### config.mk
export PLATFORM = asap7
export DESIGN_NAME = mfcc_window_feeder
export DESIGN_NICKNAME = d
export VERILOG_FILES = /design/src/rtl/mfcc_window_feeder.sv
export SDC_FILE = /design/constraint.sdc
export NUM_CORES = 1
export LEC_CHECK = 0
export ABC_AREA = 1
export BUFFER_PORTS_ARGS = -buffer_cell BUFx2_ASAP7_75t_R
export CORE_MARGIN = 0.75
export CORE_UTILIZATION = 63
export CORNER = BC
export CTS_BUF_LIST = BUFx4_ASAP7_75t_R BUFx8_ASAP7_75t_R
export DETAILED_ROUTE_END_ITERATION = 10
export PLACE_DENSITY_LB_ADDON = 0.3
export RECOVER_POWER = 50
export SLEW_MARGIN = 20
export SYNTH_ARGS = -nofsm -noshare
export SYNTH_HDL_FRONTEND = slang
export SYNTH_SLANG_ARGS = --single-unit
### constraint.sdc
# times in ps, capacitances in fF
create_clock -name clk -period 475 [get_ports clk]
set_clock_uncertainty 10 [all_clocks]
set_input_delay 71.25 -clock clk [delete_from_list [all_inputs] [get_ports clk]]
set_output_delay 71.25 -clock clk [all_outputs]
set_load 1 [all_outputs]
### src/rtl/mfcc_window_feeder.sv
// mfcc_window_feeder: slides a K-tap window over each MFCC frame
// and presents it, with position and first/last markers, to the BNN.
//
// Ports:
//   clk, rst_n             clock, async active-low reset
//   in_valid/ready/data    coefficient stream in
//   in_last                final coefficient of a frame
//   win_valid/ready/data   registered K-coefficient window out
//   win_idx                window position in frame (0..NWIN-1)
//   win_first, win_last    window is first / last of its frame
//   frame_err              one-cycle pulse on a framing violation
module mfcc_window_feeder #(
  parameter int DATA_W    = 16,
  parameter int K         = 5,
  parameter int FRAME_LEN = 40
) (
  input  logic                  clk,
  input  logic                  rst_n,
  input  logic                  in_valid,
  output logic                  in_ready,
  input  logic [DATA_W-1:0]     in_data,
  input  logic                  in_last,
  output logic                  win_valid,
  input  logic                  win_ready,
  output logic [K*DATA_W-1:0]   win_data,
  output logic [5:0]            win_idx,
  output logic                  win_first,
  output logic                  win_last,
  output logic                  frame_err
);

  localparam int NWIN = FRAME_LEN - K + 1;
  localparam int CW   = $clog2(FRAME_LEN);
  localparam int TW   = (K-1)*DATA_W;

  typedef enum logic {FILL, STREAM} state_e;

  state_e                state_q, state_d;
  logic [CW-1:0]         s_cnt_q, s_cnt_d;
  logic [TW-1:0]         taps_q, taps_d;
  logic                  win_valid_q, win_valid_d;
  logic [K*DATA_W-1:0]   win_data_q, win_data_d;
  logic [5:0]            win_idx_q, win_idx_d;
  logic                  win_first_q, win_first_d;
  logic                  win_last_q, win_last_d;
  logic                  frame_err_q, frame_err_d;

  logic acc;
  logic last_s;
  logic early;

  // Single output slot: a new coefficient may land whenever the
  // slot is empty or is being popped this cycle.
  assign in_ready = !win_valid_q || win_ready;
  assign acc      = in_valid && in_ready;
  assign last_s   = (s_cnt_q == CW'(FRAME_LEN-1));
  assign early    = in_last && !last_s;

  always_comb begin
    state_d     = state_q;
    s_cnt_d     = s_cnt_q;
    taps_d      = taps_q;
    win_valid_d = win_valid_q;
    win_data_d  = win_data_q;
    win_idx_d   = win_idx_q;
    win_first_d = win_first_q;
    win_last_d  = win_last_q;
    frame_err_d = 1'b0;

    if (win_ready) begin
      win_valid_d = 1'b0;
    end

    if (acc) begin
      frame_err_d = (in_last != last_s);

      // Newest tap at the top, oldest at the bottom.
      if (early || last_s) begin
        s_cnt_d = '0;
        state_d = FILL;
        taps_d  = '0;
      end else begin
        s_cnt_d = s_cnt_q + CW'(1);
        taps_d  = {in_data, taps_q[TW-1:DATA_W]};
        unique case (state_q)
          FILL:
            if (s_cnt_q == CW'(K-2)) state_d = STREAM;
          STREAM: ;
          default: state_d = FILL;
        endcase
      end

      // An aborting sample never produces a window.
      if (state_q == STREAM && !early) begin
        win_valid_d = 1'b1;
        win_data_d  = {in_data, taps_q};
        win_idx_d   = 6'(s_cnt_q - CW'(K-1));
        win_first_d = (win_idx_d == 6'd0);
        win_last_d  = (win_idx_d == 6'(NWIN-1));
      end
    end
  end

  always_ff @(posedge clk or negedge rst_n) begin
    if (!rst_n) begin
      state_q     <= FILL;
      s_cnt_q     <= '0;
      taps_q      <= '0;
      win_valid_q <= 1'b0;
      win_data_q  <= '0;
      win_idx_q   <= '0;
      win_first_q <= 1'b0;
      win_last_q  <= 1'b0;
      frame_err_q <= 1'b0;
    end else begin
      state_q     <= state_d;
      s_cnt_q     <= s_cnt_d;
      taps_q      <= taps_d;
      win_valid_q <= win_valid_d;
      win_data_q  <= win_data_d;
      win_idx_q   <= win_idx_d;
      win_first_q <= win_first_d;
      win_last_q  <= win_last_d;
      frame_err_q <= frame_err_d;
    end
  end

  assign win_valid = win_valid_q;
  assign win_data  = win_data_q;
  assign win_idx   = win_idx_q;
  assign win_first = win_first_q;
  assign win_last  = win_last_q;
  assign frame_err = frame_err_q;

endmodule
==> metrics.txt, run 1 <==
outcome completed; Finish-stage setup viols 0; initial core utilization roughly 64%; post-route setup TNS 0 ps; Hold Path Origin in_data[5]; Die H 14.7 um; count of max-cap constraint violations 0; Post-CTS Hold Buffers 0; WL M4 252 um; Tmin final approximately 300 ps; Hold Crit Class in -> reg; Setup crit start kind flop; core area between 150 and 200 um2; post-layout util between 70% and 80%; crit path kind reg -> out; worst skew pair latency between 50 and 60 ps; H-tree levels 4; PortBufs 111; sequential area share after synthesis a little under three fifths; DRT Pass-1 Iters 4; Via density roughly 7.0; nets between 900 and 1000; post-CTS sizing 0; Power Density 14100 mW/mm2; Synth cell types 24; diode count 0; standard-cell row count between 40 and 50; IO Pins about 110; largest net degree at the start of global routing between 60 and 70; Setup crit end kind primary output; Longest Clk Path Bufs 2; top cell type's share of synthesized area approximately 56%; Num CTS Buffers 17; hold endpoint win_data[69]; placed insts roughly 1000; Worst R2R Path Depth 7; CTS tree built; Worst EP required between 300 and 400 ps; synth cell count leaders 241 x OAI21x1, 161 x DFFASRHQNx1, 111 x INVx1, 65 x AO21x1, 34 x BUFx2; largest cells by area after synthesis DFFASRHQNx1 56%, OAI21x1 26%, AO21x1 5.2%; RSZ-0062 raised after global routing false; Synth area leader DFFASRHQNx1; Synth Register Bits 161; fillers roughly 800; Clk Tree Root Cell BUFx4; synth warn 1; CTS clk-pin slew, worst paths between 10 and 15 ps; area of the multi-input gates 39.2 um2; gpl congestion between 0.5 and 0.6; worst reg-to-reg setup slack ~190 ps; M2 Routed Length between 600 and 700 um; dpl ws roughly 180 ps; via count between 7000 and 8000; fmax between 3000 and 4000 MHz; relative slew slack 29.0%; Hold Fails Final Rpt 0; count leader, synth OAI21x1; peak supply drop a little under 4 mV; Post-route DRC 0; Least-Margin Pin Slew 227 ps; Total Wirelength 2.07 mm; post-route ant nets 0; worst reg2reg endpoint win_data[17]; Area Overhead vs Synth 17.2%; syn_area_per_cell ~0.16 um2; Non-Filler Instances between 1000 and 1500; worst-path fanout max 66; starting DRC count in detailed routing 249; Slew Viols, Final 0; top_reg_cell synth DFFASRHQNx1; vias in the first global route between 6000 and 7000; setup bufs post-CTS 0; CTS sink count about 160; reg2reg start s_cnt_q[3]; ys async rst share 100%; Synth Instances between 600 and 700; M3 wire len between 1 and 1.5 mm; WHS Path Cells 3; fin crit share around 62%; dpl hpwl about 1.5 mm; setup ws final 179 ps; share of layout cells above drive strength 1 a little under a fifth; mapped cell area roughly 110 um2; die width around 15 um; crit path DAT about 210 ps; die area approximately 220 um2; post-DR wirelength/cell 1.99 um; global route total overflow 0; GRT Util Overall 12.3%; leakage power around 0.050 uW; first-pass GRT wire length roughly 3.4 mm; Storage cell area a little over 60 um2
[metrics by stage]
| step | total power (uW) | hold slack (ps) | area (um2) |
|---|---|---|---|
| 6_report | 1820 | 17.3 | 129 |
| 5_1_grt | 1880 | 14.5 | 129 |
| 4_1_cts | 1820 | 14.3 | 129 |
| 3_5_place_dp | 1450 | 28.0 | 125 |
| 3_3_place_gp | 1430 | 27.7 | 125 |
| 2_1_floorplan | 1240 | 26.8 | 117 |
[critical path, stage by stage (launching register included)]
cell and delay [ps]:
DFFASRHQNx1 48, OR2x2 76, BUFx2 32
[report_power, final]
| part | switching (uW) | total [uW] | internal (uW) |
|---|---|---|---|
| clock network | 186 | 382 | 196 |
| registers | 82.0 | 719 | 637 |
| logic | 431 | 715 | 284 |
[layout make-up]
cell class	instances	share of cell area, %
Sequential cell	161	47.4
Multi-Input combinational cell	355	30.5
Timing Repair Buffer	125	7.40
Tie cell	161	5.47
Inverter	112	3.83
Clock buffer	21	2.68
Tap cell	96	2.17
Clock inverter	10	0.566
[kinds of logic (layout without fill, tap and decap cells)]
kind of cell              after synthesis  in the layout  share of synthesized area (%)
AOI/OAI and AO/OA                     315            315                           31.7
buffers and inverters                 164            268                           8.64
DFF                                   161            161                           55.6
and+or+nand+nor                        36             36                           3.48
xor gates and xnor gates                4              4                          0.584
other                                   1            161                         0.0398
[cells in the final DEF, fill, tap and decap left out, types with 2 or more instances in the layout]
master       instances
OAI21x1            241
DFFASRHQNx1        161
TIEHIx1            161
BUFx2              113
INVx1              111
AO21x1              65
BUFx8               18
NOR2x1              13
NAND2x1             10
BUFx3                8
AOI21x1              6
INVx3                6
XOR2x2               4
BUFx6f               4
OA21x2               3
AND2x2               3
BUFx4                3
INVx2                3
NAND2x2              2
NOR3x1               2
[registers in the layout (all words and copies together), names as in the netlist]
register   cells
win_valid      1
frame_err      1
taps_q        64
state_q        1
win_idx        6
s_cnt_q        6
win_last       1
win_first      1
win_data      80
[metal layers]
layer	share of wire (%)	up-vias	track usage [%]
M3	52	595	24.7
M5	3.2	0	3.34
M4	12	79	3.08
M6	0	0	0
M1	-	2552	-
M2	32	4015	29.8
M7	0	-	0
[worst max-delay path by stage]
stage                     startpoint      endpoint  depth (start not counted)
after floorplan            win_ready  win_data[49]                          7
after global placement     win_ready  win_data[72]                          7
after detailed placement   win_ready  win_data[58]                          7
after CTS                  win_valid      in_ready                          2
after global routing       win_valid      in_ready                          2
final                      win_valid      in_ready                          2
Power figures use the tool's default switching activity.
==> run 2, diff against run 1 <==
--- a/config.mk
+++ b/config.mk
@@ -8,7 +8,7 @@
 export ABC_AREA = 1
 export BUFFER_PORTS_ARGS = -buffer_cell BUFx2_ASAP7_75t_R
 export CORE_MARGIN = 0.75
-export CORE_UTILIZATION = 63
+export CORE_UTILIZATION = 54
 export CORNER = BC
 export CTS_BUF_LIST = BUFx4_ASAP7_75t_R BUFx8_ASAP7_75t_R
 export DETAILED_ROUTE_END_ITERATION = 10
==> constraint.sdc (replaced) <==
# times in ps, capacitances in fF
create_clock -name clk -period 270 [get_ports clk]
set_clock_uncertainty 10 [all_clocks]
set_input_delay 40.5 -clock clk [delete_from_list [all_inputs] [get_ports clk]]
set_output_delay 40.5 -clock clk [all_outputs]
set_load 1 [all_outputs]
==> run 2 against run 1 <==
Compared with the run above: sequential cell count unchanged; first-iteration DRC count down 44%; critical path depth up 4; wire length down 2.4%; combinational power up 79%; global-route usage down 1.8 points; critical endpoint is now win_data[35]; largest cell class unchanged; largest power group is now combinational cells.
==> metrics.txt, run 2 (synthesized netlist as in run 1, its figures left out) <==
outcome completed (unchanged); gpl congestion 0.535 (was 0.557); via count 7224 (was 7241); post-DR wirelength/cell 1.85 um (was 1.99 um); fmax between 4000 and 5000 MHz; initial core utilization 55.1% (was 64.3%); vias in the first global route 6703 (was 6702); Via density 6.62 (was 6.96); Worst R2R Path Depth 6 (was 7); most frequent CP cell OAI21x1; setup bufs post-CTS 0 (unchanged); worst-path fanout max 48 (was 66); Least-Margin Pin Slew 198 ps (was 227 ps); leakage power 0.0538 uW (was 0.0500 uW); first-pass GRT wire length 3.35 mm (was 3.38 mm); dpl hpwl 1.40 mm (was 1.46 mm); CTS tree built (unchanged); Crit. path cell count 6 (was 2); Post-route DRC 0 (unchanged); Die H 15.8 um (was 14.7 um); Area Overhead vs Synth 21.2% (was 17.2%); Finish-stage setup viols 0 (unchanged); starting DRC count in detailed routing 140 (was 249); worst skew pair latency 59 ps (was 58 ps); crit path kind reg -> reg (was reg -> out); CP Buf/Inv Count 1 (unchanged); GRT Util Overall 10.5% (was 12.3%); max FFs per register 80 (unchanged); Hold Fails Final Rpt 0 (unchanged); commonest cells after routing, fill and taps aside 241 x OAI21x1, 161 x DFFASRHQNx1, 161 x TIEHIx1, 150 x BUFx2, 111 x INVx1 (was 241 x OAI21x1, 161 x DFFASRHQNx1, 161 x TIEHIx1, 113 x BUFx2, 111 x INVx1); relative slew slack 38.3% (was 29.0%); die width 15.8 um (was 14.7 um); count of max-cap constraint violations 0 (unchanged); IO Pins 112 (unchanged); DRT Pass-1 Iters 3 (was 4); global route total overflow 0 (unchanged); crit path cell chain NAND2x1, NOR2x1, AOI21x1, BUFx24, OAI21x1, OAI21x1 (was OR2x2, BUFx2); standard-cell row count 52 (was 48); crit path DAT 280 ps (was 214 ps); CP peak stage delay 58 ps (was 76 ps); WHS Path Cells 4 (was 3); PortBufs 111 (unchanged); share of layout cells above drive strength 1 21.9% (was 18.2%); Worst EP required 303 ps (was 394 ps); core area 199 um2 (was 171 um2); post-route ant nets 0 (unchanged); RSZ-0062 raised after global routing false (unchanged); H-tree levels 4 (unchanged); Num CTS Buffers 17 (unchanged); most common cell after layout, fill and taps aside OAI21x1 (unchanged); CTS clk-pin slew, worst paths 15 ps (was 13 ps); nets 996 (was 954); Clk Tree Root Cell BUFx4 (unchanged); Slew Viols, Final 0 (unchanged); Tmin final 247 ps; Setup crit end kind flop (was primary output); fin crit share roughly nine tenths; Power Density 24500 mW/mm2 (was 14100 mW/mm2); largest net degree at the start of global routing 65 (was 67); Setup crit start kind flop (unchanged); die area 248 um2 (was 216 um2); CTS sink count 161 (unchanged); CP top delay family flip-flops (was simple AND/OR/NAND/NOR gates); Critical-path top delay cell DFFASRHQNx1 (was OR2x2); setup ws final 22.6 ps (was 179 ps); hold slack 5.35 ps (was 17.3 ps); dpl ws 40.2 ps (was 183 ps); post-route setup TNS 0 ps (unchanged); Longest Clk Path Bufs 2 (unchanged); Final Total Pwr 3260 uW (was 1820 uW); Total Wirelength 2.02 mm (was 2.07 mm); peak supply drop 6.58 mV (was 3.92 mV); Hold Crit Class in -> reg (unchanged); post-layout util 66.8% (was 75.4%); diode count 0 (unchanged)
==> run 2: changes by cell type in the layout (fill, tap and decap cells not counted), sizes merged <==
| cell | before | now |
|---|---|---|
| INV | 122 | 120 |
| BUF | 146 | 191 |
==> run 2: metal layers <==
layer | routed length [um] | part of all wire [%] | GRT usage [%]
M2 | 752 | 37 | 25.0
M3 | 1020 | 51 | 21.1
M4 | 187 | 9.3 | 2.71
M5 | 54 | 2.7 | 3.07
M6 | 0 | 0 | 0
M7 | 0 | 0 | 0
==> run 2: path summary, 6_finish.rpt <==
path | slack (ps) | to | from
min in group asynchronous | 27 | taps_q[27] | rst_n
hold / removal | 5 | s_cnt_q[0] | in_valid
setup / recovery | 23 | win_data[35] | s_cnt_q[3]
hold reg to reg | 26 | win_data[9] | taps_q[9]
setup reg to reg | 23 | win_data[35] | s_cnt_q[3]
max in group asynchronous | 154 | win_data[58] | rst_n
==> run 2: repair_timing <==
| action | in CTS | in global routing |
|---|---|---|
| hold buffers | 35 | 1 |
| gates resized for setup | 0 | 0 |
| hold endpoints to repair | 71 | 6 |
==> run 2: area by class of cell <==
cell class	count	area [um2]
Fill cell	1061	66.3
Sequential cell	161	61.0
Multi-Input combinational cell	355	39.3
Timing Repair Buffer	167	13.2
Tie cell	161	7.04
Inverter	112	4.93
Clock buffer	24	4.05
Tap cell	104	3.03
Clock inverter	8	0.612
==> run 2: worst min-delay path: stages <==
cell and delay [ps]:
BUFx2 11, OAI21x1 13, NOR2x1 13, AOI21x1 7
==> run 2: report_power, final <==
part,switching (uW),internal [uW],leakage [uW],total (uW)
clock,327,400,0.00392,726
combinational,758,519,0.0327,1280
sequential,136,1120,0.0171,1260
total,1220,2040,0.0538,3260
==> run 2: through the flow <==
step	instances	instance area, um2
after floorplan	841	117
after global placement	1024	126
after detailed placement	1024	126
after CTS	1091	133
after global routing	1092	133
final	1092	133
==> run 3, diff against run 2 <==
--- a/config.mk
+++ b/config.mk
@@ -7,10 +7,10 @@
 export LEC_CHECK = 0
 export ABC_AREA = 1
 export BUFFER_PORTS_ARGS = -buffer_cell BUFx2_ASAP7_75t_R
+export CORE_ASPECT_RATIO = 0.6
 export CORE_MARGIN = 0.75
-export CORE_UTILIZATION = 54
+export CORE_UTILIZATION = 53
 export CORNER = BC
-export CTS_BUF_LIST = BUFx4_ASAP7_75t_R BUFx8_ASAP7_75t_R
 export DETAILED_ROUTE_END_ITERATION = 10
 export PLACE_DENSITY_LB_ADDON = 0.3
 export RECOVER_POWER = 50
@@ -18,3 +18,4 @@
 export SYNTH_ARGS = -nofsm -noshare
 export SYNTH_HDL_FRONTEND = slang
 export SYNTH_SLANG_ARGS = --single-unit
+export TNS_END_PERCENT = 100
==> run 3 against run 2 <==
Compared with the run above: count of clock-buffer cells in the layout grew 1; cell area is essentially flat; critical path type is now reg -> out; largest power group unchanged; critical endpoint is now in_ready; combinational power is essentially flat; highest routed layer unchanged; register-to-register slack gained 13 ps.
==> metrics.txt, run 3 (synthesized netlist as in run 1, its figures left out) <==
crit path DAT 195 ps (was 280 ps); fin crit share 90.9% (was 91.6%); outcome completed (unchanged); die width 20.1 um (was 15.8 um); CP peak stage delay 50 ps (was 58 ps); core area 206 um2 (was 199 um2); peak supply drop 9.61 mV (was 6.58 mV); Worst R2R Path Depth 6 (unchanged); CP startpoint win_valid (was s_cnt_q[3]); share of layout cells above drive strength 1 22.2% (was 21.9%); most common cell after layout, fill and taps aside OAI21x1 (unchanged); commonest cells after routing, fill and taps aside 241 x OAI21x1, 161 x DFFASRHQNx1, 161 x TIEHIx1, 152 x BUFx2, 111 x INVx1 (was 241 x OAI21x1, 161 x DFFASRHQNx1, 161 x TIEHIx1, 150 x BUFx2, 111 x INVx1); fmax 4070 MHz (was 4040 MHz); IO Pins 112 (unchanged); CTS clk-pin slew, worst paths 12 ps (was 15 ps); setup ws final 24.5 ps (was 22.6 ps); post-route ant nets 0 (unchanged); global route total overflow 0 (unchanged); Worst EP required 220 ps (was 303 ps); count of max-cap constraint violations 0 (unchanged); H-tree levels 4 (unchanged); Slew Viols, Final 0 (unchanged); post-CTS sizing 0 (unchanged); Power Density 25400 mW/mm2 (was 24500 mW/mm2); relative slew slack 33.9% (was 38.3%); starting DRC count in detailed routing 298 (was 140); post-DR wirelength/cell 2.06 um (was 1.85 um); GRT Util Overall 11.1% (was 10.5%); Setup crit start kind flop (unchanged); Hold Path Origin in_valid (unchanged); Post-CTS Hold Buffers 36 (was 35); Critical-path top delay cell OR2x2 (was DFFASRHQNx1); standard-cell row count 41 (was 52); post-route setup TNS 0 ps (unchanged); initial core utilization 53.4% (was 55.1%); crit path kind reg -> out (was reg -> reg); worst-path fanout max 30 (was 48); CP Buf/Inv Count 1 (unchanged); Clk Tree Root Cell BUFx4 (unchanged); reg2reg start s_cnt_q[0] (was s_cnt_q[3]); nets 1000 (was 996); WHS Path Cells 4 (unchanged); setup bufs post-CTS 0 (unchanged); largest net degree at the start of global routing 65 (unchanged); leakage power 0.0549 uW (was 0.0538 uW); Setup crit end kind primary output (was flop); max FFs per register 80 (unchanged); crit path cell chain OR2x2, BUFx2 (was NAND2x1, NOR2x1, AOI21x1, BUFx24, OAI21x1, OAI21x1); Total Wirelength 2.21 mm (was 2.02 mm); Finish-stage setup viols 0 (unchanged); DRT Pass-1 Iters 4 (was 3); CTS sink count 161 (unchanged); dpl hpwl 1.53 mm (was 1.40 mm); Area Overhead vs Synth 21.3% (was 21.2%); die area 254 um2 (was 248 um2); CTS tree built (unchanged); Crit. path cell count 2 (was 6); gpl congestion 0.567 (was 0.535); worst skew pair latency 65 ps (was 59 ps); Longest Clk Path Bufs 2 (unchanged); CP top delay family simple AND/OR/NAND/NOR gates (was flip-flops); Via density 6.97 (was 6.62); Die H 12.7 um (was 15.8 um); vias in the first global route 6916 (was 6703); Least-Margin Pin Slew 212 ps (was 198 ps); via count 7488 (was 7224); Tmin final 246 ps (was 247 ps); dpl ws 49.8 ps (was 40.2 ps); Num CTS Buffers 17 (unchanged); Post-route DRC 0 (unchanged); PortBufs 111 (unchanged); Hold Crit Class in -> reg (unchanged); first-pass GRT wire length 3.59 mm (was 3.35 mm); RSZ-0062 raised after global routing false (unchanged); diode count 0 (unchanged); Hold Fails Final Rpt 0 (unchanged)
-- run 3: changes by cell type in the layout (fill, tap and decap cells not counted), sizes merged --
cell,previous run,this run
INV,120,119
BUF,191,196
-- run 3: cell type report --
cell class / instances / area (um2)
clock buffers: 25 / 4.68
clock inverters: 7 / 0.554
fillers: 1055 / 72.4
inverters: 112 / 4.93
multi-input cells: 355 / 39.3
flip-flops and latches: 161 / 61.0
well taps: 82 / 2.39
tie cells: 161 / 7.04
repair buffers: 171 / 13.4
-- run 3: worst paths after layout --
path,end,slack (ps)
setup / recovery,in_ready,24
setup reg to reg,win_data[35],36
hold reg to reg,win_data[12],25
hold / removal,s_cnt_q[0],1
min in group asynchronous,win_data[66],20
max in group asynchronous,s_cnt_q[3],154
-- run 3: report_power, final --
group | total, uW | internal [uW] | leakage, uW | switching, uW
Clock | 835 | 488 | 0.00475 | 347
Sequential | 1260 | 1120 | 0.0171 | 142
Combinational | 1280 | 518 | 0.0330 | 766
Total | 3380 | 2130 | 0.0549 | 1250
-- run 3: routing by layer --
metal,part of all wire [%],vias up,routed length [um],track usage [%]
M2,38,4193,828,28.6
M5,2.4,0,53,2.59
M1,-,2645,-,-
M6,0,0,0,0
M4,12,75,275,3.53
M3,48,575,1050,20.4
M7,0,-,0,0
-- run 3: per-stage QoR --
stage | total power [uW] | instance area (um2) | hold slack, ps | cells | utilization, %
after global placement | 2550 | 126 | 27.3 | 1006 | 61.1
after floorplan | 2180 | 117 | 13.6 | 841 | -
after CTS | 3400 | 133 | 0.573 | 1074 | 64.9
final | 3380 | 133 | 1.07 | 1074 | 64.8
after global routing | 3500 | 133 | 0.430 | 1074 | 64.8
after detailed placement | 2560 | 126 | 27.8 | 1006 | 61.1
-- run 3: worst min-delay path, stage by stage --
cell     delay (ps)
BUFx2            12
OAI21x1          13
NOR2x1           13
AOI21x1           7
